File: config.mk
export PLATFORM = asap7
export DESIGN_NAME = exec_ctrl_unit
export DESIGN_NICKNAME = d
export VERILOG_FILES = /design/src/rtl/exec_ctrl_pkg.sv /design/src/rtl/exec_ctrl_unit_alu_core.sv /design/src/rtl/exec_ctrl_unit.sv
export SDC_FILE = /design/constraint.sdc
export NUM_CORES = 1
export LEC_CHECK = 0
export BUFFER_PORTS_ARGS = -buffer_cell BUFx2_ASAP7_75t_R
export CAP_MARGIN = 10
export CORE_MARGIN = 1
export CORE_UTILIZATION = 55
export CORNER = BC
export DETAILED_ROUTE_END_ITERATION = 12
export GPL_ROUTABILITY_DRIVEN = 0
export MAX_ROUTING_LAYER = M5
export PLACE_DENSITY = 0.77
export SLEW_MARGIN = 10
export SYNTH_ARGS = -nofsm -noshare
export SYNTH_HDL_FRONTEND = slang
export SYNTH_SLANG_ARGS = --single-unit
File: constraint.sdc
# times in ps, capacitances in fF
create_clock -name clk_i -period 1650 [get_ports clk_i]
set_clock_uncertainty 15 [all_clocks]
set_input_delay 82.5 -clock clk_i [delete_from_list [all_inputs] [get_ports clk_i]]
set_output_delay 82.5 -clock clk_i [all_outputs]
set_load 0.5 [all_outputs]
File: src/rtl/exec_ctrl_pkg.sv
// Shared definitions for the decode/execute core: opcodes, ALUOp codes,
// ALU function codes and the ALU control-word layout.
package exec_ctrl_pkg;

    localparam int DATA_W = 32;

    localparam logic [6:0] OPC_RTYPE  = 7'b0110011;
    localparam logic [6:0] OPC_IALU   = 7'b0010011;
    localparam logic [6:0] OPC_LOAD   = 7'b0000011;
    localparam logic [6:0] OPC_STORE  = 7'b0100011;
    localparam logic [6:0] OPC_BRANCH = 7'b1100011;

    localparam logic [6:0] F7_BASE = 7'b0000000;
    localparam logic [6:0] F7_ALT  = 7'b0100000;

    typedef enum logic [3:0] {
        ALUOP_ADD   = 4'd0,
        ALUOP_SUB   = 4'd1,
        ALUOP_SLL   = 4'd2,
        ALUOP_SLT   = 4'd3,
        ALUOP_SLTU  = 4'd4,
        ALUOP_XOR   = 4'd5,
        ALUOP_SRL   = 4'd6,
        ALUOP_SRA   = 4'd7,
        ALUOP_OR    = 4'd8,
        ALUOP_AND   = 4'd9,
        ALUOP_SEQ   = 4'd10,
        ALUOP_SGE   = 4'd11,
        ALUOP_SGEU  = 4'd12,
        ALUOP_RSV13 = 4'd13,
        ALUOP_RSV14 = 4'd14,
        ALUOP_RSV15 = 4'd15
    } aluop_e;

    // ALU function field, ctrl[3:0]
    localparam logic [3:0] FN_ADD  = 4'd0;
    localparam logic [3:0] FN_SLL  = 4'd1;
    localparam logic [3:0] FN_SLT  = 4'd2;
    localparam logic [3:0] FN_SLTU = 4'd3;
    localparam logic [3:0] FN_XOR  = 4'd4;
    localparam logic [3:0] FN_SRL  = 4'd5;
    localparam logic [3:0] FN_SRA  = 4'd6;
    localparam logic [3:0] FN_OR   = 4'd7;
    localparam logic [3:0] FN_AND  = 4'd8;
    localparam logic [3:0] FN_EQ   = 4'd9;

    localparam int CTRL_SUB_BIT = 4;
    localparam int CTRL_INV_BIT = 5;

    // Map an ALUOp to the 6-bit ALU control word {invert, subtract, function}.
    function automatic logic [5:0] aluop_to_ctrl(input aluop_e op);
        logic [5:0] ctrl;
        case (op)
            ALUOP_ADD:  ctrl = {1'b0, 1'b0, FN_ADD};
            ALUOP_SUB:  ctrl = {1'b0, 1'b1, FN_ADD};
            ALUOP_SLL:  ctrl = {1'b0, 1'b0, FN_SLL};
            ALUOP_SLT:  ctrl = {1'b0, 1'b0, FN_SLT};
            ALUOP_SLTU: ctrl = {1'b0, 1'b0, FN_SLTU};
            ALUOP_XOR:  ctrl = {1'b0, 1'b0, FN_XOR};
            ALUOP_SRL:  ctrl = {1'b0, 1'b0, FN_SRL};
            ALUOP_SRA:  ctrl = {1'b0, 1'b0, FN_SRA};
            ALUOP_OR:   ctrl = {1'b0, 1'b0, FN_OR};
            ALUOP_AND:  ctrl = {1'b0, 1'b0, FN_AND};
            ALUOP_SEQ:  ctrl = {1'b0, 1'b0, FN_EQ};
            ALUOP_SGE:  ctrl = {1'b1, 1'b0, FN_SLT};
            ALUOP_SGEU: ctrl = {1'b1, 1'b0, FN_SLTU};
            default:    ctrl = {1'b0, 1'b0, FN_ADD};
        endcase
        return ctrl;
    endfunction

endpackage

File: src/rtl/exec_ctrl_unit_alu_core.sv
// Combinational integer ALU driven by the 6-bit control word; also flags a zero result.
module alu_core
    import exec_ctrl_pkg::*;
#(
    parameter int XLEN = 32
) (
    input  logic [XLEN-1:0] a,
    input  logic [XLEN-1:0] b,
    input  logic [5:0]      ctrl,
    output logic [XLEN-1:0] result,
    output logic            zero
);

    localparam logic [XLEN-1:0] ZERO_W = {XLEN{1'b0}};
    localparam logic [XLEN-1:0] ONE_W  = {{(XLEN-1){1'b0}}, 1'b1};

    logic [3:0]      fn_s;
    logic            sub_s;
    logic            inv_s;
    logic [4:0]      shamt_s;
    logic [XLEN-1:0] b_eff_s;
    logic            cmp_s;

    assign fn_s    = ctrl[3:0];
    assign sub_s   = ctrl[CTRL_SUB_BIT];
    assign inv_s   = ctrl[CTRL_INV_BIT];
    assign shamt_s = b[4:0];

    // Select the function; compares return 0/1, optionally inverted.
    always_comb begin
        result  = ZERO_W;
        cmp_s   = 1'b0;
        b_eff_s = sub_s ? (~b + ONE_W) : b;
        case (fn_s)
            FN_ADD:  result = a + b_eff_s;
            FN_SLL:  result = a << shamt_s;
            FN_SLT: begin
                cmp_s  = ($signed(a) < $signed(b));
                result = {{(XLEN-1){1'b0}}, cmp_s ^ inv_s};
            end
            FN_SLTU: begin
                cmp_s  = (a < b);
                result = {{(XLEN-1){1'b0}}, cmp_s ^ inv_s};
            end
            FN_XOR:  result = a ^ b;
            FN_SRL:  result = a >> shamt_s;
            FN_SRA:  result = $signed(a) >>> shamt_s;
            FN_OR:   result = a | b;
            FN_AND:  result = a & b;
            FN_EQ: begin
                cmp_s  = (a == b);
                result = {{(XLEN-1){1'b0}}, cmp_s ^ inv_s};
            end
            default: result = ZERO_W;
        endcase
    end

    assign zero = (result == ZERO_W);

endmodule

File: src/rtl/exec_ctrl_unit.sv
// Decode-and-execute core: main decoder, ALUOp mapping, ALU and status flops.
module exec_ctrl_unit
    import exec_ctrl_pkg::*;
#(
    parameter int XLEN = 32
) (
    input  logic            clk_i,
    input  logic            rst_i,
    input  logic [31:0]     inst_i,
    input  logic [XLEN-1:0] rs1_data_i,
    input  logic [XLEN-1:0] op2_data_i,
    output logic            branch_o,
    output logic            memread_o,
    output logic            memtoreg_o,
    output logic            memwrite_o,
    output logic            alusrc_o,
    output logic            regwrite_o,
    output logic [XLEN-1:0] alu_result_o,
    output logic            zero_o,
    output logic            illegal_o,
    output logic            zero_q_o,
    output logic            illegal_sticky_o
);

    logic [6:0] opcode_s;
    logic [2:0] funct3_s;
    logic [6:0] funct7_s;
    aluop_e     aluop_s;
    logic [5:0] alu_ctrl_s;
    logic       branch_s, memread_s, memtoreg_s, memwrite_s, alusrc_s, regwrite_s;
    logic       illegal_s;
    logic       zero_q_r;
    logic       illegal_sticky_r;
    logic       unused_inst_s;

    assign opcode_s      = inst_i[6:0];
    assign funct3_s      = inst_i[14:12];
    assign funct7_s      = inst_i[31:25];
    assign unused_inst_s = ^{inst_i[24:15], inst_i[11:7]};

    // Main decoder; unsupported encodings leave every control low and ALUOp at ADD.
    always_comb begin
        branch_s   = 1'b0;
        memread_s  = 1'b0;
        memtoreg_s = 1'b0;
        memwrite_s = 1'b0;
        alusrc_s   = 1'b0;
        regwrite_s = 1'b0;
        illegal_s  = 1'b0;
        aluop_s    = ALUOP_ADD;
        case (opcode_s)
            OPC_RTYPE: begin
                if (funct7_s == F7_BASE) begin
                    regwrite_s = 1'b1;
                    case (funct3_s)
                        3'b000:  aluop_s = ALUOP_ADD;
                        3'b001:  aluop_s = ALUOP_SLL;
                        3'b010:  aluop_s = ALUOP_SLT;
                        3'b011:  aluop_s = ALUOP_SLTU;
                        3'b100:  aluop_s = ALUOP_XOR;
                        3'b101:  aluop_s = ALUOP_SRL;
                        3'b110:  aluop_s = ALUOP_OR;
                        default: aluop_s = ALUOP_AND;
                    endcase
                end else if ((funct7_s == F7_ALT) && (funct3_s == 3'b000)) begin
                    regwrite_s = 1'b1;
                    aluop_s    = ALUOP_SUB;
                end else if ((funct7_s == F7_ALT) && (funct3_s == 3'b101)) begin
                    regwrite_s = 1'b1;
                    aluop_s    = ALUOP_SRA;
                end else begin
                    illegal_s = 1'b1;
                end
            end
            OPC_IALU: begin
                case (funct3_s)
                    3'b000:  aluop_s = ALUOP_ADD;
                    3'b010:  aluop_s = ALUOP_SLT;
                    3'b011:  aluop_s = ALUOP_SLTU;
                    3'b100:  aluop_s = ALUOP_XOR;
                    3'b110:  aluop_s = ALUOP_OR;
                    3'b111:  aluop_s = ALUOP_AND;
                    3'b001: begin
                        if (funct7_s == F7_BASE) aluop_s = ALUOP_SLL;
                        else                     illegal_s = 1'b1;
                    end
                    default: begin
                        if (funct7_s == F7_BASE)     aluop_s = ALUOP_SRL;
                        else if (funct7_s == F7_ALT) aluop_s = ALUOP_SRA;
                        else                         illegal_s = 1'b1;
                    end
                endcase
                if (!illegal_s) begin
                    regwrite_s = 1'b1;
                    alusrc_s   = 1'b1;
                end else begin
                    aluop_s = ALUOP_ADD;
                end
            end
            OPC_LOAD: begin
                if (funct3_s == 3'b010) begin
                    memread_s  = 1'b1;
                    memtoreg_s = 1'b1;
                    regwrite_s = 1'b1;
                    alusrc_s   = 1'b1;
                end else begin
                    illegal_s = 1'b1;
                end
            end
            OPC_STORE: begin
                if (funct3_s == 3'b010) begin
                    memwrite_s = 1'b1;
                    alusrc_s   = 1'b1;
                end else begin
                    illegal_s = 1'b1;
                end
            end
            OPC_BRANCH: begin
                // ALU op chosen so that a zero result means the branch is taken.
                branch_s = 1'b1;
                case (funct3_s)
                    3'b000:  aluop_s = ALUOP_SUB;
                    3'b001:  aluop_s = ALUOP_SEQ;
                    3'b100:  aluop_s = ALUOP_SGE;
                    3'b101:  aluop_s = ALUOP_SLT;
                    3'b110:  aluop_s = ALUOP_SGEU;
                    3'b111:  aluop_s = ALUOP_SLTU;
                    default: begin
                        branch_s  = 1'b0;
                        illegal_s = 1'b1;
                    end
                endcase
            end
            default: illegal_s = 1'b1;
        endcase
    end

    assign alu_ctrl_s = aluop_to_ctrl(aluop_s);

    assign branch_o   = branch_s;
    assign memread_o  = memread_s;
    assign memtoreg_o = memtoreg_s;
    assign memwrite_o = memwrite_s;
    assign alusrc_o   = alusrc_s;
    assign regwrite_o = regwrite_s;
    assign illegal_o  = illegal_s;

    alu_core #(.XLEN(XLEN)) u_alu (
        .a      (rs1_data_i),
        .b      (op2_data_i),
        .ctrl   (alu_ctrl_s),
        .result (alu_result_o),
        .zero   (zero_o)
    );

    // Status flops: zero flag sampled every edge, illegal flag sticky until reset.
    always_ff @(posedge clk_i or negedge rst_i) begin
        if (!rst_i) begin
            zero_q_r         <= 1'b0;
            illegal_sticky_r <= 1'b0;
        end else begin
            zero_q_r         <= zero_o;
            illegal_sticky_r <= illegal_sticky_r | illegal_s;
        end
    end

    assign zero_q_o         = zero_q_r;
    assign illegal_sticky_o = illegal_sticky_r;

endmodule

---- Yosys cells after proc, flatten, opt, wreduce, memory -nomap -nowiden ----
Memories as Yosys holds them, arrays and structs flattened.
Index checks and enable logic that the tools add are counted.
cells by class
  eq/ne operators ......................... 23
  divide/modulo/power cells ............... 0
  magnitude comparators ................... 2
  multipliers ............................. 0
  reduce and logical (&&, ||, !) cells .... 9
  shift-type cells ........................ 3
  bitwise logic cells ..................... 8
  $add $sub $neg .......................... 2
  mux-type cells .......................... 35
operator list
  kind                   number
  $pmux 32 s10           1
  $lt 32x32->1           2
  $pmux 4 s7             2
  $add 32x1->32 const B  1
  $add 32x32->32         1
  $and 32x32->32         1
  $eq 32x32->1           1
  $logic_not 32->1       1
  $mux 32                1
  $not 32->32            1
  $or 32x32->32          1
  $shl 32x5->32          1
  $shr 32x5->32          1
  $sshr 32x5->32         1
  $xor 32x32->32         1
  $pmux 4 s6             1
  $eq 7x6->1 const B     3
  $mux 1                 18
  $eq 4x3->1 const B     4
  $eq 3x3->1 const B     4
  $mux 3                 4
  $pmux 4 s3             1
  $reduce_or 6->1        2
  $eq 4x2->1 const B     2
  other kinds (19)       26
word-level totals
  memory bits (writable) .................. 0
  input bits .............................. 98
  bits in latches ......................... 0
  memory bits (read-only) ................. 96
  register bits after elaboration ......... 2
  output and inout port bits .............. 42
  memories kept ........................... 1
memories
  name              depth  bits a word  read ports  clocked after memory_dff  wr ports  RTL line             source
  (name not given)  16     6            1           0                         0         exec_ctrl_pkg.sv:53  case (op)

---- Longest topological paths before layout ----
Gate-level depths: netlist (run 1).
An unclocked memory read counts as a cell.
  depth in word-level cells ............... 12
  depth in mapped cells ................... 26

---- Cells and area by module ----
From an unflattened synthesis (run 1), not the netlist that was laid out.
second synthesis, totals
  cell total of the unflattened synthesis .. 1772
  area total of the unflattened synthesis .. 181.696 um2
modules (own cells, without submodules)
  module          instances  seq. area each (um2)  cells an instance  area an instance (um2)
  alu_core        1          0.000                 1680               172.496
  exec_ctrl_unit  1          0.758                 92                 9.200

---- Least setup slack after synthesis (run 1) ----
Ideal clock, no wire load.
  path kind ............................... input -> output
  from .................................... input inst_i[26]
  to ...................................... output zero_o
  arrival time ............................ 629.5 ps
  slack ................................... 923.0 ps
  data required time ...................... 1552.5 ps
  path buffers ............................ 2
  stages .................................. 23
  cell sequence ........................... OR4x1 -> NOR2x2 -> AND2x2 -> AOI211x1 -> AND2x2 -> AND3x1 -> BUFx2 -> BUFx2 -> AND2x2 -> XNOR2x2 -> FAx1 -> AND2x2 -> OA31x2 -> OR4x1 -> OA221x2 -> OR2x2 -> AO221x1 -> AO221x1 -> XOR2x2 -> OA211x2 -> AND5x1 -> AND5x1 -> AND5x2
between the ends
  longest elaborated chain between the ends .. 12
  elaborated cells on any way between the ends .. 36
  those cells by class .................... add/sub: 1; eq/ne: 10; mux: 16; bitwise: 3; reduce/logical: 5; memory: 1
RTL lines
  what                RTL line                                                          source
  start: declaration  exec_ctrl_unit.sv:9                                               input logic [31:0] inst_i,
  $eq 7x6->1          exec_ctrl_unit.sv:65, exec_ctrl_unit.sv:68, exec_ctrl_unit.sv:89
  $mux 1              exec_ctrl_unit.sv:89                                              else if (funct7_s == F7_ALT) aluop_s = ALUOP_SRA;
  $mux 1              exec_ctrl_unit.sv:88                                              if (funct7_s == F7_BASE) aluop_s = ALUOP_SRL;
  $pmux 1 s2          exec_ctrl_unit.sv:76                                              case (funct3_s)
  $mux 1              exec_ctrl_unit.sv:51                                              case (opcode_s)
  $mux 4              exec_ctrl_unit.sv:93                                              if (!illegal_s) begin
  $pmux 4 s3 *        exec_ctrl_unit.sv:51
  $mem_v2 16x6 *      --
  $mux 32             exec_ctrl_unit_alu_core.sv:33                                     b_eff_s = sub_s ? (~b + ONE_W) : b;
  $add 32x32->32      exec_ctrl_unit_alu_core.sv:35                                     FN_ADD: result = a + b_eff_s;
  $pmux 32 s10 *      exec_ctrl_unit_alu_core.sv:34                                     case (fn_s)
  $logic_not 32->1 *  exec_ctrl_unit_alu_core.sv:58                                     assign zero = (result == ZERO_W);
  end: declaration    exec_ctrl_unit.sv:19                                              output logic zero_o,
Every way passes the cells marked *; elsewhere a longest branch is shown, timed or not. The select of a mux whose other input is x is not followed.

---- Worst setup path after layout (run 1) ----
  from .................................... input inst_i[13]
  to ...................................... output zero_o
between the ends
  longest elaborated chain between the ends .. 11
  elaborated cells on any way between the ends .. 39
  those cells by class .................... add/sub: 1; eq/ne: 16; mux: 12; bitwise: 3; reduce/logical: 6; memory: 1
RTL lines
  what                                                                   RTL line
  $eq 3x2->1 (tied with other cells)                                     exec_ctrl_unit.sv:55, exec_ctrl_unit.sv:76
  $reduce_or 6->1 (no line) / $logic_and 1x1->1 (equally long branches)  --
  $pmux 1 s2 / $mux 3 (equally long branches)                            exec_ctrl_unit.sv:76, exec_ctrl_unit.sv:68
  $mux 1 / $mux 3 (equally long branches)                                exec_ctrl_unit.sv:51, exec_ctrl_unit.sv:65
  $mux 4 (on tied branches)                                              exec_ctrl_unit.sv:93, exec_ctrl_unit.sv:53
  $pmux 4 s3 *                                                           exec_ctrl_unit.sv:51
  $mem_v2 16x6 *                                                         --
  $mux 32                                                                exec_ctrl_unit_alu_core.sv:33
  $add 32x32->32                                                         exec_ctrl_unit_alu_core.sv:35
  $pmux 32 s10 *                                                         exec_ctrl_unit_alu_core.sv:34
  $logic_not 32->1 *                                                     exec_ctrl_unit_alu_core.sv:58
Marked as above.

==> impl_metrics.toml, run 1 <==
[outcome]
outcome = "finished, final reports clean"

[cts]
clk_latency_ps = 32
clock_sinks = 2
cts_tree = "built"
cts-root-buf = "BUFx4"
clk_pin_slew_ps = 7
cts_buffer_depth = 2
postCtsSetupRepairBufs = 0
cts-resized-gates = 0
cts_inserted_buffers = 3
htree_levels = 1
ctsHoldBuffers = 0

[run]
drv_cap = 0

[detailed_routing]
wl_per_cell_um = 2.99
wl_um = 5840
m2_length_um = 1850
firstDrtPassIters = 4
drc = 0
vias = 18500
m4_length_um = 999
via_per_inst = 9.46
drt_iter0_markers = 588
ant_nets = 0
dr_wl_m3_um = 2830

[timing]
setup_viol_count_final = 0
fin_tns_setup_ps = 0
fin_crit_sh_pct = 54.0
hold_slack_ps = 27.0
rsz0062_at_grt = "no"
clock.fmax_mhz = 1120
slew_violations = 0
final_hold_viol_count = 0
worst_pin_slew_ps = 260
max_slew_margin_pct = 18.8
period_needed_ps = 891

[logic_synthesis]
ys_types = 48
synth_warnings = 1
async_flop_share_pct = 100
synth_top_area_share_pct = 10.4
syn_inst = 1868
synth_ff_type = "DFFASRHQNx1"
ys_ff_latch = 2
netlist_top_cells_area = "AO21x1 (10%), OA21x2 (7.5%), AND2x2 (6.9%)"
syn_avg_cell_area_sq_um = 0.101
netlist_area_sq_um = 188
yosys.area.top_type = "AO21x1"
synth-seq-area-share_pct = 0.403

[placed_design]
placed_cell_area_sq_um = 188
hpwl_um = 4450
portBuffers = 124

[global_route]
grt.total_usage_pct = 21.0
globalRouteOverflowTotal = 0
grt_pass1_vias = 15600
grt_pass1_wl_um = 8620
grt_max_degree = 103

[pwr]
p_switching_w = 0.0000914
seqPwrFrac_pct = 0.7
ir_drop_v = 0.000211
switching_share_pct = 49.0
p_int_w = 0.0000950
p_leak_nw = 129
power_frac_clock_pct = 2.9
comb_power_share_pct = 96.5
p_per_area_nw_per_um2 = 991

[die]
die_h_um = 20.5
io_pins = 140
core_area_sq_um = 338
die_area_sq_um = 420
std_cell_rows = 68
start_util_pct = 55.6
die_w_um = 20.5

[finish]
fin_area_sq_um = 188
antenna_cells = 0
area.growth.synth_to_final_pct = 0.101
layout.nets = 1918
seq_area_sq_um = 0.758
num-fill-cells = 1931
postLayoutCoreUtil_pct = 55.7
multi_input_area_sq_um = 167
drive_above_1_share_pct = 42.4

[critical_path]
r2r_start = "illegal_sticky_o"
cp_max_fo = 27
crit_path_end = "zero_o"
cp-end-kind = "output pin"
cp.required_ps = 1553
timing.rr.end = "illegal_sticky_o"
r2r_slack_ps = 1559
criticalPathCategory = "in2out"
start_kind = "input pin"
worstPathArrival_ps = 794
r2r_cells = 2
startpoint = "inst_i[13]"

[hold_path]
min_path_type = "in2async"
area by class of cell:
class,instances,area share (%)
clock buffer,3,0.163
inverter,130,3.03
multi-input combinational,1545,88.9
sequential,2,0.403
tap,136,2.11
tie,2,0.0465
timing repair buffer,135,5.38
Yosys cell counts, drive strengths merged (12+ instances only):
library cell / instances
AO21: 224
AOI22: 12
AND4: 54
OR5: 20
OR2: 44
AOI211: 14
OA22: 27
AND3: 86
OR3: 87
AND5: 12
XOR2: 27
MAJ: 33
XNOR2: 71
AOI21: 35
OA21: 139
BUF: 190
AO32: 14
AO221: 26
NAND2: 109
AO31: 21
OA31: 16
OA211: 86
AND2: 148
OR4: 51
INV: 130
NOR2: 105
OAI21: 46
worst min-delay path by stage:
stage                     cells after the start          endpoint  slack [ps]             start
after CTS                                     1  illegal_sticky_o          27             rst_i
after detailed placement                      2  illegal_sticky_o          35  illegal_sticky_o
after floorplan                               2  illegal_sticky_o          33  illegal_sticky_o
final                                         1          zero_q_o          27             rst_i
after global routing                          1  illegal_sticky_o          26             rst_i
after global placement                        2  illegal_sticky_o          34  illegal_sticky_o
flip-flops by register name (all words and copies together), names as in the netlist:
signal,flops
illegal_sticky_o,1
zero_q_o,1
worst max-delay path: stages:
cell,delay [ps]
BUFx2,19
INVx2,19
OA211x2,34
AO21x1,20
AOI211x1,11
BUFx3,36
AND2x2,56
AND3x1,81
AND2x2,30
XNOR2x2,22
FAx1,22
AND2x2,24
OA31x2,18
OR4x1,27
OA221x2,30
OR2x2,23
AO221x1,28
AO221x1,25
XOR2x2,26
OA211x2,19
AND5x1,34
AND5x1,32
AND5x2,30
BUFx2,14
layout by cell type, fill, tap and decap left out, types with 21 or more instances in the layout:
cell type / n
AO21x1: 223
AND2x2: 148
OA21x2: 139
INVx1: 129
BUFx2: 124
NAND2x1: 107
NOR2x1: 104
OR3x1: 87
AND3x1: 86
OA211x2: 86
XNOR2x2: 71
AND4x1: 54
OR4x1: 51
OAI21x1: 46
OR2x2: 44
AOI21x1: 35
MAJx2: 33
OA22x2: 27
XOR2x2: 26
AO221x1: 26
AO31x2: 21
power by group through the flow:
stage	logic (W)	clock network, W	registers (W)
after floorplan	0.000151	0	0.00000130
after global placement	0.000175	0	0.00000130
after detailed placement	0.000176	0	0.00000130
after CTS	0.000177	0.00000540	0.00000129
after global routing	0.000184	0.00000562	0.00000128
final	0.000180	0.00000532	0.00000129
per-stage QoR:
step	cells	setup WS (ps)	power, W
after floorplan	1869	923	0.000152
after global placement	1950	785	0.000176
after detailed placement	1950	782	0.000177
after CTS	1953	781	0.000183
after global routing	1953	756	0.000191
final	1953	759	0.000187
metal layers:
metal	vias up	GRT usage, %	share of wire [%]
M6	0	-	0
M2	9643	37.2	32
M3	1961	33.5	48
M1	6697	-	-
M7	-	-	0
M4	180	4.48	17
M5	0	2.53	2.8
logic make-up after synthesis:
kind of cell | after synthesis | share of synthesized area (%)
flip-flops | 2 | 0.403
AND/OR/NAND/NOR | 724 | 35.5
buffers and inverters | 320 | 10.6
other | 1 | 0.0233
XOR/XNOR | 98 | 8.37
adder cells (fa/ha/maj) | 34 | 2.41
AO/OA/AOI/OAI | 689 | 42.7
(Power assumes the default switching activity.)
==> run 2: changes to the inputs <==
--- a/config.mk
+++ b/config.mk
@@ -13,7 +13,7 @@
 export DETAILED_ROUTE_END_ITERATION = 12
 export GPL_ROUTABILITY_DRIVEN = 0
 export MAX_ROUTING_LAYER = M5
-export PLACE_DENSITY = 0.77
+export PLACE_DENSITY = 0.79
 export SLEW_MARGIN = 10
 export SYNTH_ARGS = -nofsm -noshare
 export SYNTH_HDL_FRONTEND = slang
==> constraint.sdc (replaced) <==
# times in ps, capacitances in fF
create_clock -name clk_i -period 720 [get_ports clk_i]
set_clock_uncertainty 15 [all_clocks]
set_input_delay 36 -clock clk_i [delete_from_list [all_inputs] [get_ports clk_i]]
set_output_delay 36 -clock clk_i [all_outputs]
set_load 0.5 [all_outputs]
==> run 2 against run 1 <==
Against the previous run:
- final area rose by 0.88%
- combinational power up 130%
- sequential cell count unchanged
- clock-buffer cell count did not move
- via count rose by 1.7%
- largest cell class unchanged
- power increased by 130%
- non-clock buffer count is 16 higher
- critical endpoint unchanged
- cell count rose by 0.82%
==> impl_metrics.toml, run 2 (synthesis results as in run 1) <==
[placed_design]
placed_cell_area_sq_um = 189
portBuffers = 124
hpwl_um = 4550
dp_slack_ps = 71.4
dp.cells = 1964

[detailed_routing]
vias = 18800
m4_length_um = 1040
drt_iter0_markers = 736
ant_nets = 0
wl_um = 5890
via_per_inst = 9.55
wl_per_cell_um = 2.99
drc = 0
firstDrtPassIters = 6
m2_length_um = 1810
dr.max_layer_used = "M5"
dr_wl_m3_um = 2810

[timing]
max_slew_margin_pct = 3.80
period_needed_ps = 659
setup_viol_count_final = 0
hold_slack_ps = 3.54
worst_pin_slew_ps = 308
final_hold_viol_count = 0
fin_tns_setup_ps = 0
rsz0062_at_grt = "no"
slew_violations = 0
clock.fmax_mhz = 1520
worst_slack_ps = 60.8
fin_crit_sh_pct = 91.6

[cts]
cts_inserted_buffers = 3
clk_latency_ps = 32
ctsHoldBuffers = 2
cts-root-buf = "BUFx4"
cts_buffer_depth = 2
clk_pin_slew_ps = 7
cts-resized-gates = 0
cts_tree = "built"
clock_sinks = 2
htree_levels = 1
postCtsSetupRepairBufs = 0

[global_route]
grt_pass1_wl_um = 8660
globalRouteOverflowTotal = 0
grt_pass1_vias = 15900
grt_max_degree = 104
grt.total_usage_pct = 21.1

[finish]
drive_above_1_share_pct = 42.9
layout_common_cells = "AO21x1 (223), AND2x2 (148), OA21x2 (139), INVx1 (129), BUFx2 (126)"
area.growth.synth_to_final_pct = 0.985
final_common_cell = "AO21x1"
fin_area_sq_um = 190
layout.nets = 1934
antenna_cells = 0
final_cells = 1969

[critical_path]
start_kind = "input pin"
cp-end-kind = "output pin"
criticalPathCategory = "in2out"
cp.required_ps = 669
r2r_slack_ps = 630
cp_max_fo = 16
worstPathArrival_ps = 608

[outcome]
outcome = "finished, final reports clean"

[pwr]
p_per_area_nw_per_um2 = 2260
p_leak_nw = 131
ir_drop_v = 0.000495

[die]
die_h_um = 20.5
die_w_um = 20.5
core_area_sq_um = 338
start_util_pct = 55.6
die_area_sq_um = 420
std_cell_rows = 68
io_pins = 140

[hold_path]
min_path_type = "in2async"

[run]
drv_cap = 0
-- run 2: per-layer routing --
metal  up-vias  GRT usage [%]
M5           0           3.67
M3        2083           33.5
M6           0              -
M2        9768           36.0
M1        6729              -
M7           -              -
M4         220           5.29
-- run 2: area by class of cell --
class / instances / area, sq um
Clock buffer: 3 / 0.306
Fill cell: 1851 / 148
Inverter: 130 / 5.70
Multi-Input combinational cell: 1545 / 167
Sequential cell: 2 / 0.758
Tap cell: 136 / 3.97
Tie cell: 2 / 0.0875
Timing Repair Buffer: 151 / 11.8
-- run 2: power breakdown --
group	internal (W)	leakage [nW]	switching, W	total (W)
combinational	0.000206	131	0.000208	0.000414
clock	0.00000983	0.228	0.00000237	0.0000122
sequential	0.00000294	0.230	0.00000000000000000977	0.00000295
total	0.000219	131	0.000210	0.000429
-- run 2: worst max-delay path, cell delays in order --
cell     delay, ps
BUFx2           27
INVx1           21
AND3x1          24
OR2x2           19
AO222x2         30
NOR2x1          30
AND3x1          25
AND2x2          16
XNOR2x2         22
FAx1            22
AND2x2          24
OA31x2          19
OR4x1           28
OA221x2         30
OR2x2           22
AO221x1         28
AO221x1         25
XOR2x2          26
OA211x2         18
AND5x1          33
AND5x1          32
AND5x2          30
BUFx2           14
-- run 2: final timing paths --
path,depth (start not counted),startpoint,end
setup reg to reg,2,illegal_sticky_o,illegal_sticky_o
hold / removal,3,rst_i,illegal_sticky_o
min in group clk_i,2,illegal_sticky_o,illegal_sticky_o
max in group asynchronous,3,rst_i,illegal_sticky_o
hold reg to reg,2,illegal_sticky_o,illegal_sticky_o
setup / recovery,23,inst_i[14],zero_o
-- run 2: through the flow --
step	power (W)	util [%]
final	0.000429	56.2
after global routing	0.000438	56.2
after CTS	0.000421	56.2
after detailed placement	0.000407	56.0
after global placement	0.000404	56.0
after floorplan	0.000349	-
==> run 3: changes to the inputs <==
--- a/config.mk
+++ b/config.mk
@@ -5,15 +5,17 @@
 export SDC_FILE = /design/constraint.sdc
 export NUM_CORES = 1
 export LEC_CHECK = 0
-export BUFFER_PORTS_ARGS = -buffer_cell BUFx2_ASAP7_75t_R
 export CAP_MARGIN = 10
 export CORE_MARGIN = 1
 export CORE_UTILIZATION = 55
 export CORNER = BC
+export CTS_BUF_LIST = BUFx2_ASAP7_75t_R BUFx4_ASAP7_75t_R BUFx8_ASAP7_75t_R
 export DETAILED_ROUTE_END_ITERATION = 12
+export DONT_BUFFER_PORTS = 1
 export GPL_ROUTABILITY_DRIVEN = 0
 export MAX_ROUTING_LAYER = M5
-export PLACE_DENSITY = 0.79
+export PLACE_DENSITY = 0.76
+export SKIP_LAST_GASP = 1
 export SLEW_MARGIN = 10
 export SYNTH_ARGS = -nofsm -noshare
 export SYNTH_HDL_FRONTEND = slang
==> run 3 against run 2 <==
Against the previous run:
- hold slack got worse by 0.28 ps
- power fell by 15%
- die area did not move
- register-to-register slack barely moved
- clock-buffer cell count did not move
- cell count fell by 6.5%
- final area fell by 5.0%
- via count fell by 2.9%
- critical path type unchanged
- critical endpoint unchanged
- largest power group unchanged
==> impl_metrics.toml, run 3 (synthesis results as in run 1) <==
[outcome]
outcome = "finished, final reports clean"

[die]
std_cell_rows = 68
core_area_sq_um = 338
io_pins = 140
start_util_pct = 55.6
die_area_sq_um = 420
die_h_um = 20.5
die_w_um = 20.5

[placed_design]
portBuffers = 0
hpwl_um = 4490
placed_cell_area_sq_um = 180
dp.cells = 1835

[timing]
rsz0062_at_grt = "no"
setup_viol_count_final = 0
final_hold_viol_count = 0
fin_crit_sh_pct = 92.5
worst_pin_slew_ps = 286
max_slew_margin_pct = 10.5
period_needed_ps = 666
fin_tns_setup_ps = 0
clock.fmax_mhz = 1500
slew_violations = 0

[detailed_routing]
wl_um = 5910
vias = 18200
via_per_inst = 9.91
wl_per_cell_um = 3.21
ant_nets = 0
firstDrtPassIters = 4
drc = 0
drt_iter0_markers = 653

[pwr]
p_leak_nw = 125
ir_drop_v = 0.000489
total_power_w = 0.000366
p_per_area_nw_per_um2 = 2030

[global_route]
grt.total_usage_pct = 21.1
globalRouteOverflowTotal = 0
grt_pass1_vias = 15300
grt_max_degree = 105
grt_pass1_wl_um = 8580

[finish]
multi_input_area_sq_um = 167
fin_area_sq_um = 180
layout.nets = 1806
drive_above_1_share_pct = 38.6
antenna_cells = 0
final_cells = 1841
seq_area_sq_um = 0.758
final_common_cell = "AO21x1"
num-fill-cells = 1859
area.growth.synth_to_final_pct = -4.08
postLayoutCoreUtil_pct = 53.4
layout_common_cells = "AO21x1 (223), AND2x2 (148), OA21x2 (139), INVx1 (129), NAND2x1 (107)"

[cts]
cts_buffer_depth = 2
cts_tree = "built"
cts-resized-gates = 0
clk_pin_slew_ps = 7
clock_sinks = 2
ctsHoldBuffers = 3
htree_levels = 1
postCtsSetupRepairBufs = 0
clk_latency_ps = 32
cts_inserted_buffers = 3
cts-root-buf = "BUFx4"

[critical_path]
slowest_stage = "INVx1"
cp_max_fo = 104
path_cells = "INVx1 -> AND2x2 -> AOI21x1 -> AO21x1 -> AO21x1 -> AO21x1 -> AOI21x1 -> AOI22x1 -> OA211x2 -> OA211x2 -> AND4x1 -> AND3x1 -> AND4x1 -> AND5x1 -> AND5x1 -> AND5x2"
worstPathArrival_ps = 615
cpMostUsedCell = "AO21x1"
critPathTopFamily = "simple AND/OR/NAND/NOR gates"
crit_buf_inv = 1
start_kind = "input pin"
cp-end-kind = "output pin"
cp.required_ps = 669
cpPeakStageDelay_ps = 113
criticalPathCategory = "in2out"

[run]
drv_cap = 0

[hold_path]
min_path_type = "in2async"
run 3: cell types whose count changed in the layout (fill, tap and decap cells not counted), sizes merged:
| cell | before | now |
|---|---|---|
| BUF | 154 | 26 |
run 3: final timing paths:
kind | startpoint | endpoint | slack, ps | cells after the start
setup / recovery | op2_data_i[0] | zero_o | 54 | 16
hold / removal | rst_i | zero_q_o | 3 | 3
setup reg to reg | illegal_sticky_o | illegal_sticky_o | 630 | 2
hold reg to reg | illegal_sticky_o | illegal_sticky_o | 34 | 2
max in group asynchronous | rst_i | illegal_sticky_o | 676 | 3
min in group clk_i | inst_i[14] | illegal_sticky_o | 29 | 4
run 3: routing by layer:
layer  share of wire [%]  global-route usage [%]  routed length, um
M7                     0                       -                  0
M2                    30                    35.7               1760
M5                   3.7                    3.33                219
M6                     0                       -                  0
M4                    20                    7.05               1170
M3                    47                    32.7               2760
run 3: report_power, final:
group	switching (W)	internal [W]	total (W)
Combinational	0.000163	0.000188	0.000351
Clock	0.00000232	0.00000983	0.0000122
Sequential	0.00000000000000000892	0.00000294	0.00000295
run 3: cell type report:
class	instances	area share [%]
tie	2	0.0485
inverter	130	3.16
tap	136	2.20
clock buffer	3	0.170
multi-input combinational	1545	92.7
sequential	2	0.420
timing repair buffer	23	1.25
run 3: through the flow:
step                      setup WS (ps)  hold slack, ps
after floorplan                    86.0            4.10
after global placement              107            4.14
after detailed placement            106            4.15
after CTS                           105            2.91
after global routing               86.8            2.92
final                              53.7            3.26
run 3: worst register-to-register path, stage by stage, from the launching register on:
cell and delay [ps]:
DFFASRHQNx1 37, INVx1 10, OR2x2 15
